$ cat src/rtl/change_dispenser.sv
// change_dispenser: latches a coin pair on start, ejects the coins one at a
// time over valid/ready, owns the coin inventory, and detects ejector jams.
module change_dispenser #(
   parameter logic [1:0] INIT_P      = 2'd3,
   parameter logic [1:0] INIT_T      = 2'd3,
   parameter logic [1:0] INIT_C      = 2'd3,
   parameter int unsigned STALL_LIMIT = 15
) (
   input  logic       clock,
   input  logic       reset,
   input  logic       start,
   input  logic [2:0] first_coin,
   input  logic [2:0] second_coin,
   input  logic       not_enough,
   input  logic       reload,
   input  logic [1:0] reload_p,
   input  logic [1:0] reload_t,
   input  logic [1:0] reload_c,
   input  logic       clear_jam,
   input  logic       coin_ready,
   output logic       coin_valid,
   output logic [2:0] coin_out,
   output logic [1:0] pentagons,
   output logic [1:0] triangles,
   output logic [1:0] circles,
   output logic       busy,
   output logic       done,
   output logic       reject,
   output logic       jam
);

   typedef enum logic [2:0] {IDLE, FIRST, SECOND, DONE, JAM} state_t;

   localparam logic [7:0] STALL_LAST = 8'(STALL_LIMIT - 1);

   state_t     state_q, state_d;
   logic [2:0] first_q, first_d, second_q, second_d;
   logic [1:0] p_d, t_d, c_d;
   logic [7:0] stall_q, stall_d;
   logic       reject_d;
   logic       hs;
   logic [2:0] cur_code;
   logic [1:0] need_p, need_t, need_c;
   logic       codes_ok, stock_ok;

   function automatic logic code_valid(input logic [2:0] code);
      return (code == 3'd0) || (code == 3'd1) || (code == 3'd3) || (code == 3'd5);
   endfunction

   // coin_valid is only ever high in FIRST/SECOND, so it doubles as the handshake qualifier
   assign hs       = coin_valid && coin_ready;
   assign cur_code = (state_q == SECOND) ? second_q : first_q;

   // Per-type demand of the presented pair, checked against stock before acceptance
   always_comb begin
      need_p   = {1'b0, first_coin == 3'd5} + {1'b0, second_coin == 3'd5};
      need_t   = {1'b0, first_coin == 3'd3} + {1'b0, second_coin == 3'd3};
      need_c   = {1'b0, first_coin == 3'd1} + {1'b0, second_coin == 3'd1};
      codes_ok = code_valid(first_coin) && code_valid(second_coin);
      stock_ok = (pentagons >= need_p) && (triangles >= need_t) && (circles >= need_c);
   end

   // Next-state, inventory and latched-pair logic
   always_comb begin
      state_d  = state_q;
      first_d  = first_q;
      second_d = second_q;
      p_d      = pentagons;
      t_d      = triangles;
      c_d      = circles;
      stall_d  = stall_q;
      reject_d = 1'b0;
      case (state_q)
         IDLE: begin
            if (reload) begin
               // reload takes priority; a same-cycle start is silently dropped
               p_d = reload_p;
               t_d = reload_t;
               c_d = reload_c;
            end else if (start) begin
               if (not_enough || !codes_ok || !stock_ok) begin
                  reject_d = 1'b1;
               end else begin
                  first_d  = first_coin;
                  second_d = second_coin;
                  stall_d  = '0;
                  if (first_coin != 3'd0)       state_d = FIRST;
                  else if (second_coin != 3'd0) state_d = SECOND;
                  else                          state_d = DONE;
               end
            end
         end
         FIRST, SECOND: begin
            if (hs) begin
               stall_d = '0;
               case (cur_code)
                  3'd5:    if (pentagons != 2'd0) p_d = pentagons - 2'd1;
                  3'd3:    if (triangles != 2'd0) t_d = triangles - 2'd1;
                  3'd1:    if (circles   != 2'd0) c_d = circles   - 2'd1;
                  default: ;
               endcase
               if (state_q == FIRST && second_q != 3'd0) state_d = SECOND;
               else                                       state_d = DONE;
            end else begin
               stall_d = stall_q + 8'd1;
               if (stall_q == STALL_LAST) state_d = JAM;
            end
         end
         DONE: state_d = IDLE;
         JAM: begin
            if (clear_jam) begin
               state_d = IDLE;
               stall_d = '0;
            end
         end
         default: state_d = IDLE;
      endcase
   end

   // State, inventory and registered outputs (all derived from next state)
   always_ff @(posedge clock) begin
      if (reset) begin
         state_q    <= IDLE;
         first_q    <= '0;
         second_q   <= '0;
         stall_q    <= '0;
         pentagons  <= INIT_P;
         triangles  <= INIT_T;
         circles    <= INIT_C;
         coin_valid <= 1'b0;
         coin_out   <= '0;
         busy       <= 1'b0;
         done       <= 1'b0;
         reject     <= 1'b0;
         jam        <= 1'b0;
      end else begin
         state_q    <= state_d;
         first_q    <= first_d;
         second_q   <= second_d;
         stall_q    <= stall_d;
         pentagons  <= p_d;
         triangles  <= t_d;
         circles    <= c_d;
         coin_valid <= (state_d == FIRST) || (state_d == SECOND);
         coin_out   <= (state_d == FIRST)  ? first_d  :
                       (state_d == SECOND) ? second_d : 3'd0;
         busy       <= (state_d != IDLE);
         done       <= (state_d == DONE);
         reject     <= reject_d;
         jam        <= (state_d == JAM);
      end
   end

endmodule

$ cat config.mk
export PLATFORM = ihp-sg13g2
export DESIGN_NAME = change_dispenser
export DESIGN_NICKNAME = d
export VERILOG_FILES = /design/src/rtl/change_dispenser.sv
export SDC_FILE = /design/constraint.sdc
export NUM_CORES = 1
export LEC_CHECK = 0
export BUFFER_PORTS_ARGS = -buffer_cell sg13g2_buf_1
export CAP_MARGIN = 20
export CORE_ASPECT_RATIO = 0.8
export CORE_MARGIN = 20
export CORE_UTILIZATION = 39
export CTS_CLUSTER_DIAMETER = 30
export CTS_CLUSTER_SIZE = 5
export DETAILED_ROUTE_END_ITERATION = 10
export GPL_TIMING_DRIVEN = 0
export PLACE_DENSITY = 0.7
export SLEW_MARGIN = 15
export SYNTH_ARGS = -nofsm -noshare
export SYNTH_HDL_FRONTEND = slang
export SYNTH_SLANG_ARGS = --single-unit
$ cat constraint.sdc
create_clock -name clock -period 1.8 [get_ports clock]
set_clock_uncertainty 0.2 [all_clocks]
set_input_delay 0.09 -clock clock [delete_from_list [all_inputs] [get_ports clock]]
set_output_delay 0.09 -clock clock [all_outputs]
set_load 0.02 [all_outputs]
==> results of run 1 <==
-- worst paths after layout --
path | slack [ns] | to | from | cells after the start
setup reg to reg | 0.19 | coin_out[2] | jam | 8
hold reg to reg | 0.13 | stall_q[6] | stall_q[6] | 1
hold / removal | 0.04 | first_q[0] | first_coin[0] | 3
setup / recovery | 0.14 | coin_out[2] | second_coin[2] | 10
-- power breakdown --
| group | internal [mW] | switching [mW] |
|---|---|---|
| clock | 0.186 | 0.165 |
| sequential | 0.903 | 0.0110 |
| combinational | 0.0534 | 0.0609 |
| total | 1.14 | 0.237 |
-- kinds of logic after synthesis --
logic type,after synthesis,share of synthesized area [%]
and+or+nand+nor,110,30.1
AOI/OAI and AO/OA,58,17.2
DFF,30,44.0
buffers and inverters,16,3.26
muxes,8,4.40
xor gates and xnor gates,2,0.868
other,1,0.217
-- per-layer routing --
| layer | part of all wire (%) | track usage, % |
|---|---|---|
| Metal3 | 47 | 9.81 |
| Metal5 | 0 | 0 |
| Metal2 | 50 | 12.6 |
| Metal4 | 2.5 | 0 |
-- flip-flops by register name, indices dropped and copies added (netlist names) --
| register | count |
|---|---|
| stall_q | 8 |
| coin_out | 3 |
| first_q | 3 |
| second_q | 3 |
| circles | 2 |
| pentagons | 2 |
| state_q | 2 |
| triangles | 2 |
| busy | 1 |
| coin_valid | 1 |
| done | 1 |
| jam | 1 |
| reject | 1 |
-- what timing repair did --
| action | in CTS | in global routing |
|---|---|---|
| hold buffers | 13 | 0 |
| setup buffers | 0 | 6 |
| endpoints found under the setup margin | 0 | 4 |
| endpoints found under the hold margin | 15 | 0 |
| gates resized for setup | 0 | 1 |
-- area by class of cell --
type | count | area [sq um]
Sequential cell | 30 | 1470
Timing Repair Buffer | 56 | 524
Clock buffer | 9 | 131
Inverter | 9 | 49.0
Multi-Input combinational cell | 178 | 1760
Tie cell | 30 | 218
Clock inverter | 2 | 10.9
Buffer | 7 | 59.9
Fill cell | 496 | 3970
-- tightest hold or removal path: cells and delay by family --
kind	cells	cell delay, ns
buffers and inverters	1	0.10
multiplexers	1	0.15
AND/OR/NAND/NOR	1	0.08
-- through the flow --
stage	area, sq um	util (%)	setup WS [ns]
after floorplan	3550	-	0.304
after global placement	3790	46.2	0.129
after detailed placement	3820	46.7	0.111
after CTS	4180	51.0	0.0205
after global routing	4230	51.6	0.0196
final	4230	51.6	0.145
-- placed cells by master, fill, tap and decap left out, types with 3 or more instances in the layout --
master         count
or3_1              3
o21ai_1           25
nor3_1             5
and2_1            14
a21oi_1           17
dfrbpq_1          30
a221oi_1           3
mux2_1             7
nand3_1            8
buf_1             48
nor2_2             4
buf_4             10
tiehi             30
inv_1             11
dlygate4sd3_1     13
nor2_1            23
nand3b_1           9
a21o_1             6
nor2b_1           13
nand2b_1           8
nand2_1           13
a22oi_1            6
==> results.rst, run 1 <==
.. list-table::
   :header-rows: 1

   * - Metric
     - Value
   * - Area of the placeable core
     - 8190 sq um
   * - Routability Congestion
     - 0.491
   * - Setup Total Neg Slack
     - 0 ns
   * - Aggregate global routing overflow
     - 0
   * - Port bufs
     - 32
   * - Buffers & Inverters on Critical Path
     - 3
   * - Clock period minus worst slack
     - 1.66 ns
   * - Final count of negative-setup-slack endpoints
     - 0
   * - Antenna violations before repair
     - 0
   * - Unrepaired setup endpoints after global routing
     - no
   * - Top-Level Pins
     - 33
   * - Crit path max fanout
     - 7
   * - Detailed-router iteration count before antenna repair
     - 4
   * - Wire length on Metal3
     - 3150 microns
   * - Largest net degree at the start of global routing
     - 9
   * - Vertical die dimension
     - 123 microns
   * - Pins over their fanout limit
     - 0
   * - Max Clock Freq
     - 604 MHz
   * - 1st-iter DRT viols
     - 83
   * - Number of nets in the layout
     - 340
   * - Smallest hold slack
     - 0.0357 ns
   * - Placed insts
     - 291
   * - Via count normalized by instance count
     - 5.52
   * - Initial Utilization
     - 40.8%
   * - Clock latency on the worst-skew pair
     - 0.22 ns
   * - Synthesized area per cell
     - 14.9 sq um
   * - Slew margin rel.
     - 82.9%
   * - Number of failing hold endpoints at the final stage
     - 0
   * - Run status
     - complete, no violations
   * - Cell with the largest stage delay on the worst path
     - dlygate4sd3_1
   * - Non-Filler Instances
     - 321
   * - Metal2 wire length
     - 3380 microns
   * - Number of cell rows
     - 21
   * - Part of the Yosys area used for sequential elements
     - 44.0%
   * - Number of buffers added by the clock tree synthesis step
     - 9
   * - Maximum level of the CTS H-tree
     - 3
   * - DP HPWL
     - 5140 microns
   * - Number of slew-limit violations in the final report
     - 0
   * - Class of the tightest hold or removal check
     - in -> reg
   * - Synth unique cells
     - 31
   * - Top_reg_cell synth
     - dfrbpq_1
   * - Category of the worst setup path launch point
     - input pin
   * - Top-count cell post-synth
     - dfrbpq_1
   * - Synth area leaders
     - dfrbpq_1, o21ai_1, nor2_1
   * - Critical path required time
     - 1.69 ns
   * - Wirelength per Cell
     - 20.9 microns
   * - Post-synthesis instance area
     - 3340 sq um
   * - Well-tap cell count
     - 0
   * - Vias after detailed routing
     - 1,772
   * - Area enclosed by the die boundary
     - 17,600 sq um
   * - Static Leak
     - 264 nW
   * - Via count of the first global-routing pass
     - 1,800
   * - Worst endpoint data arrival time
     - 1.55 ns
   * - Total power per unit cell area
     - 326 nW/um^2
   * - Post-route fraction of the period consumed by the critical path
     - 92.0%
   * - Sequence of cells on the critical path
     - dlygate4sd3_1 > buf_1 > or2_2 > a21o_1 > a221oi_1 > nand3_1 > buf_2 > mux2_1 > a22oi_1 > nor2_1
   * - Area fraction of the dominant cell type after synthesis
     - 44.0%
   * - Deepest clock path buffer count
     - 2
   * - Actual transition at the worst max-transition pin
     - 0.429 ns
   * - Peak supply drop
     - 0.00267 V
   * - Area grow syn2layout
     - 26.4%
   * - Inserted Diodes
     - 0
   * - Highest cell delay on the worst timing path
     - 0.36 ns
   * - Clock slew seen by the registers of the worst setup and hold paths
     - 0.04 ns
   * - Width of the chip
     - 144 microns
   * - Overall power
     - 1.38 mW
   * - TritonCTS clock tree
     - built
   * - Max-capacitance violation count
     - 0
   * - Total Wirelength
     - 6700 microns
   * - Number of cells produced by synthesis
     - 225
   * - Metal4 WL post-DR
     - 170 microns
   * - Global-route wire length before repair
     - 10,800 microns
   * - Crit end category
     - register
   * - Delay-heaviest family, CP
     - buffers and inverters
   * - Number of nets with antenna violations after routing
     - 0
   * - Clock Root Buffer
     - buf_4
   * - Clock sink total
     - 30
   * - Fraction of final layout cells with drive strength greater than 1
     - 6.23%
   * - Ranking of synthesized cells by instance count
     - dfrbpq_1, o21ai_1, nor2_1
   * - Cell taking the most area after synthesis
     - dfrbpq_1
   * - Number of register bits inferred by synthesis
     - 30
   * - DR DRC count
     - 0
   * - Count of synthesis-stage warnings from yosys
     - 1
   * - Overall fraction of global-route tracks in use
     - 5.54%
   * - Type of the setup path with the least slack
     - in -> reg
No activity file was read; power rests on OpenSTA's default activity.
==> inputs of run 2 (changes only) <==
--- a/config.mk
+++ b/config.mk
@@ -15,6 +15,7 @@
 export DETAILED_ROUTE_END_ITERATION = 10
 export GPL_TIMING_DRIVEN = 0
 export PLACE_DENSITY = 0.7
+export RECOVER_POWER = 50
 export SLEW_MARGIN = 15
 export SYNTH_ARGS = -nofsm -noshare
 export SYNTH_HDL_FRONTEND = slang
==> run 2 against run 1 <==
  * Utilization down 0.066 points
  * Critical path depth stayed put
  * Flip-flop and latch count unchanged
  * Clock-buffer cell count is the same
  * Largest cell class unchanged
==> results.rst, run 2 (same netlist as run 1, synthesis figures left out) <==
.. list-table::
   :header-rows: 1

   * - Metric
     - Value
   * - Clock slew seen by the registers of the worst setup and hold paths
     - 0.04 ns
   * - Via count of the first global-routing pass
     - 1,800
   * - Width of the chip
     - 144 microns
   * - Worst setup startpoint
     - second_coin[2]
   * - Worst R2R End
     - coin_out[2]
   * - Top-Level Pins
     - 33
   * - Inserted Diodes
     - 0
   * - Aggregate global routing overflow
     - 0
   * - Well-tap cell count
     - 0
   * - Reg2reg setup slack
     - 0.17 ns
   * - Largest register FFs
     - 8
   * - Setup Total Neg Slack
     - 0 ns
   * - Static Leak
     - 264 nW
   * - Slew margin rel.
     - 82.9%
   * - Type of the setup path with the least slack
     - in -> reg
   * - Area grow syn2layout
     - 26.2%
   * - Category of the worst setup path launch point
     - input pin
   * - Crit path max fanout
     - 7
   * - Via count normalized by instance count
     - 5.45
   * - Run status
     - complete, no violations
   * - Critical path required time
     - 1.69 ns
   * - Initial Utilization
     - 40.8%
   * - Pins over their fanout limit
     - 0
   * - Port bufs
     - 32
   * - DR DRC count
     - 0
   * - Cell depth of the worst flop-to-flop path
     - 8
   * - Routability Congestion
     - 0.491
   * - Clock period minus worst slack
     - 1.69 ns
   * - Global-route wire length before repair
     - 10,800 microns
   * - Number of nets in the layout
     - 340
   * - Number of failing hold endpoints at the final stage
     - 0
   * - 1st-iter DRT viols
     - 106
   * - Vertical die dimension
     - 123 microns
   * - Fraction of final layout cells with drive strength greater than 1
     - 5.61%
   * - Leading cell types in the layout, fill and taps excluded
     - buf_1, dfrbpq_1, tiehi
   * - Post-layout worst setup margin
     - 0.107 ns
   * - TritonCTS clock tree
     - built
   * - Unrepaired setup endpoints after global routing
     - no
   * - Area of the placeable core
     - 8190 sq um
   * - Wirelength per Cell
     - 20.9 microns
   * - Clock Root Buffer
     - buf_4
   * - Top reg by flops
     - stall_q
   * - Total Wirelength
     - 6700 microns
   * - Number of buffers added by the clock tree synthesis step
     - 9
   * - Last element of the critical path
     - coin_out[2]
   * - Worst endpoint data arrival time
     - 1.59 ns
   * - Overall fraction of global-route tracks in use
     - 5.54%
   * - R2r startpoint
     - triangles[0]
   * - Final count of negative-setup-slack endpoints
     - 0
   * - Number of nets with antenna violations after routing
     - 0
   * - Peak supply drop
     - 0.00266 V
   * - Max-capacitance violation count
     - 0
   * - Post-route fraction of the period consumed by the critical path
     - 94.0%
   * - Antenna violations before repair
     - 0
   * - Total power per unit cell area
     - 327 nW/um^2
   * - Maximum level of the CTS H-tree
     - 3
   * - Deepest clock path buffer count
     - 2
   * - Clock sink total
     - 30
   * - Overall power
     - 1.38 mW
   * - Number of cell rows
     - 21
   * - Actual transition at the worst max-transition pin
     - 0.429 ns
   * - Leading cell type in the layout, fill and taps excluded
     - buf_1
   * - Max Clock Freq
     - 591 MHz
   * - Vias after detailed routing
     - 1,750
   * - Smallest hold slack
     - 0.0345 ns
   * - Largest net degree at the start of global routing
     - 9
   * - Area enclosed by the die boundary
     - 17,600 sq um
   * - Number of slew-limit violations in the final report
     - 0
   * - Class of the tightest hold or removal check
     - in -> reg
   * - Worst Setup Slack post-DPL
     - 0.111 ns
   * - Detailed-router iteration count before antenna repair
     - 4
   * - Clock latency on the worst-skew pair
     - 0.22 ns
   * - DP HPWL
     - 5140 microns
   * - Crit end category
     - register
-- run 2: cell types whose count changed in the layout (fill, tap and decap cells not counted) --
cell,before,now
buf_1,48,49
buf_2,1,0
nor2_1,23,24
nor2_2,4,3
-- run 2: layout make-up --
type | instances | area [sq um]
tie | 30 | 218
multi-input combinational | 178 | 1760
sequential | 30 | 1470
fill | 498 | 3970
buffer | 7 | 58.1
clock inverter | 2 | 10.9
inverter | 9 | 49.0
clock buffer | 9 | 131
timing repair buffer | 56 | 524
-- run 2: per-stage QoR --
stage | std cells | instance area (sq um) | util (%)
floorplan | 254 | 3550 | -
global placement | 286 | 3790 | 46.2
detailed placement | 291 | 3820 | 46.7
CTS | 315 | 4180 | 51.0
global route | 321 | 4220 | 51.5
finish | 321 | 4220 | 51.5
-- run 2: how the worst min path moves through the flow --
stage               slack [ns]           from  cells past startpoint          to
finish                    0.03  first_coin[0]                      3  first_q[0]
global route              0.03  first_coin[0]                      3  first_q[0]
CTS                       0.03  first_coin[0]                      3  first_q[0]
detailed placement        0.06          reset                      2  stall_q[5]
global placement          0.06          reset                      2  stall_q[4]
floorplan                -0.05          reset                      1  stall_q[4]
-- run 2: power breakdown --
group          internal (mW)  switching (mW)  total, mW
combinational         0.0533          0.0608      0.114
clock                  0.186           0.165      0.351
sequential             0.903          0.0110      0.914
total                   1.14           0.237       1.38
-- run 2: critical path, cell delays in order --
cell           delay, ns
dlygate4sd3_1       0.36
buf_1               0.11
or2_2               0.15
a21o_1              0.12
a221oi_1            0.14
nand3_1             0.12
buf_1               0.18
mux2_1              0.18
a22oi_1             0.08
nor2_1              0.07
-- run 2: per-layer routing --
metal,up-vias,track usage [%],wire [microns]
Metal4,0,0,112
Metal1,965,-,-
Metal3,18,9.81,3150
Metal2,767,12.6,3440
Metal5,-,0,0
-- run 2: repair_timing --
action / in CTS / in global routing
hold buffers: 13 / 0
gates resized for setup: 0 / 1
setup endpoints to repair: 0 / 4
setup buffers: 0 / 6
hold endpoints to repair: 15 / 0
==> inputs of run 3 (changes only) <==
--- a/config.mk
+++ b/config.mk
@@ -7,7 +7,7 @@
 export LEC_CHECK = 0
 export BUFFER_PORTS_ARGS = -buffer_cell sg13g2_buf_1
 export CAP_MARGIN = 20
-export CORE_ASPECT_RATIO = 0.8
+export CORE_ASPECT_RATIO = 0.75
 export CORE_MARGIN = 20
 export CORE_UTILIZATION = 39
 export CTS_CLUSTER_DIAMETER = 30
@@ -20,3 +20,4 @@
 export SYNTH_ARGS = -nofsm -noshare
 export SYNTH_HDL_FRONTEND = slang
 export SYNTH_SLANG_ARGS = --single-unit
+export TNS_END_PERCENT = 50
==> run 3 against run 2 <==
  * Total power decreased by 0.95%
  * Largest cell class unchanged
  * Final area decreased by 1.5%
  * Clock power decreased by 3%
  * Combinational power about the same
  * Sequential power about the same
  * Worst hold slack got worse by 0.0014 ns
  * Die area increased by 0.17%
==> results.rst, run 3 (same netlist as run 1, synthesis figures left out) <==
.. list-table::
   :header-rows: 1

   * - Metric
     - Value
   * - Post-layout worst setup margin
     - 0.113 ns
   * - Antenna violations before repair
     - 0
   * - Width of the chip
     - 147 microns
   * - Deepest clock path buffer count
     - 2
   * - Post-route fraction of the period consumed by the critical path
     - 93.7%
   * - Well-tap cell count
     - 0
   * - Class of the tightest hold or removal check
     - in -> reg
   * - Non-Filler Instances
     - 314
   * - Max Clock Freq
     - 593 MHz
   * - DR DRC count
     - 0
   * - Top-Level Pins
     - 33
   * - Via count of the first global-routing pass
     - 1,774
   * - Pins over their fanout limit
     - 0
   * - Clock latency on the worst-skew pair
     - 0.22 ns
   * - Vias after detailed routing
     - 1,735
   * - Wire length on Metal3
     - 3070 microns
   * - Wirelength per Cell
     - 21.0 microns
   * - Layout filler cell count
     - 485
   * - Initial Utilization
     - 41.5%
   * - Actual transition at the worst max-transition pin
     - 0.412 ns
   * - Total Wirelength
     - 6580 microns
   * - Category of the worst setup path launch point
     - input pin
   * - Placed insts
     - 291
   * - Routability Congestion
     - 0.508
   * - Post-layout utilization of the core
     - 51.6%
   * - Overall fraction of global-route tracks in use
     - 5.37%
   * - Type of the setup path with the least slack
     - in -> reg
   * - Hold-critical path endpoint
     - first_q[2]
   * - Total power per unit cell area
     - 329 nW/um^2
   * - Clock slew seen by the registers of the worst setup and hold paths
     - 0.04 ns
   * - Largest register FFs
     - 8
   * - Slew margin rel.
     - 83.6%
   * - Crit path max fanout
     - 5
   * - Inserted Diodes
     - 0
   * - Peak supply drop
     - 0.00189 V
   * - Worst R2R End
     - coin_out[0]
   * - Metal2 wire length
     - 3310 microns
   * - Worst Hold Path Cells
     - 3
   * - Top reg by flops
     - stall_q
   * - Clock sink total
     - 30
   * - Unrepaired setup endpoints after global routing
     - no
   * - 1st-iter DRT viols
     - 114
   * - Via count normalized by instance count
     - 5.53
   * - Detailed-router iteration count before antenna repair
     - 4
   * - Area enclosed by the die boundary
     - 17,700 sq um
   * - Reg2reg setup slack
     - 0.14 ns
   * - Area grow syn2layout
     - 24.3%
   * - Number of slew-limit violations in the final report
     - 0
   * - Setup Total Neg Slack
     - 0 ns
   * - Port bufs
     - 32
   * - Cell depth of the worst flop-to-flop path
     - 10
   * - Fraction of final layout cells with drive strength greater than 1
     - 7.01%
   * - Vertical die dimension
     - 120 microns
   * - Clock Root Buffer
     - buf_4
   * - Startpoint of the tightest hold check path
     - first_coin[2]
   * - Static Leak
     - 259 nW
   * - Maximum level of the CTS H-tree
     - 3
   * - Number of nets in the layout
     - 333
   * - Area of the placeable core
     - 8060 sq um
   * - Run status
     - complete, no violations
   * - Critical path required time
     - 1.69 ns
   * - Number of nets with antenna violations after routing
     - 0
   * - Worst Setup Slack post-DPL
     - -0.0337 ns
   * - Number of cell rows
     - 20
   * - Global-route wire length before repair
     - 10,500 microns
   * - Max-capacitance violation count
     - 0
   * - Crit end category
     - register
   * - Number of buffers added by the clock tree synthesis step
     - 9
   * - TritonCTS clock tree
     - built
   * - Aggregate global routing overflow
     - 0
   * - R2r startpoint
     - state_q[0]
   * - Worst endpoint data arrival time
     - 1.58 ns
   * - Number of failing hold endpoints at the final stage
     - 0
   * - Clock period minus worst slack
     - 1.69 ns
   * - DP HPWL
     - 5180 microns
   * - Metal4 WL post-DR
     - 199 microns
   * - Largest net degree at the start of global routing
     - 9
   * - Final count of negative-setup-slack endpoints
     - 0
   * - Leading cell types in the layout, fill and taps excluded
     - buf_1, dfrbpq_1, tiehi
   * - Leading cell type in the layout, fill and taps excluded
     - buf_1
## run 3: cell types whose count changed in the layout (fill, tap and decap cells not counted)
| cell | delta |
|---|---|
| dlygate4sd3_1 | -2 |
| nor2b_2 | +1 |
| a21oi_1 | +1 |
| a21oi_2 | -1 |
| nor2b_1 | -1 |
| buf_1 | -9 |
| buf_2 | +4 |
## run 3: metrics by stage
| stage | power, mW | hold WS, ns | cell area [sq um] |
|---|---|---|---|
| 2_1_floorplan | 0.982 | -0.0513 | 3550 |
| 3_3_place_gp | 1.02 | 0.0636 | 3790 |
| 3_5_place_dp | 1.02 | 0.0746 | 3820 |
| 4_1_cts | 1.38 | 0.00462 | 4150 |
| 5_1_grt | 1.42 | 0.0157 | 4160 |
| 6_report | 1.37 | 0.0332 | 4160 |
## run 3: where the power goes
| group | total (mW) | switching [mW] | internal (mW) |
|---|---|---|---|
| clock network | 0.341 | 0.155 | 0.186 |
| logic | 0.111 | 0.0603 | 0.0506 |
| registers | 0.915 | 0.0109 | 0.904 |
## run 3: cell type report
| class | instances | area (sq um) | share of cell area, % |
|---|---|---|---|
| Buffer | 7 | 59.9 | 1.44 |
| Clock buffer | 9 | 131 | 3.14 |
| Clock inverter | 2 | 10.9 | 0.262 |
| Inverter | 9 | 49.0 | 1.18 |
| Multi-Input combinational cell | 178 | 1760 | 42.3 |
| Sequential cell | 30 | 1470 | 35.4 |
| Tie cell | 30 | 218 | 5.24 |
| Timing Repair Buffer | 49 | 461 | 11.1 |
## run 3: worst max-delay path by stage
stage / start / endpoint / cells after the start
floorplan: triangles[0] / coin_out[0] / 8
finish: second_coin[0] / coin_out[0] / 10
global placement: second_coin[1] / coin_out[0] / 9
CTS: second_coin[0] / coin_out[2] / 10
detailed placement: state_q[0] / coin_out[0] / 10
global route: second_coin[0] / coin_out[0] / 10
## run 3: repair_timing
| item | 4_1_cts | 5_1_grt |
|---|---|---|
| hold endpoints to repair | 13 | 0 |
| setup buffers | 0 | 1 |
| endpoints found under the setup margin | 4 | 5 |
| pin swaps | 0 | 1 |
| resized for setup | 2 | 2 |
| hold buffers | 11 | 0 |
## run 3: worst max-delay path, stage by stage
cell	delay, ns
dlygate4sd3_1	0.35
buf_1	0.12
nand3b_1	0.08
nand2_1	0.06
a21oi_1	0.16
nand3_1	0.14
o21ai_1	0.22
nor2b_2	0.20
a22oi_1	0.09
nor2_1	0.06
## run 3: per-layer routing
layer / up-vias / part of all wire [%] / global-route usage (%)
Metal2: 757 / 50 / 12.6
Metal1: 951 / - / -
Metal5: - / 0 / 0
Metal3: 27 / 47 / 9.29
Metal4: 0 / 3.0 / 0
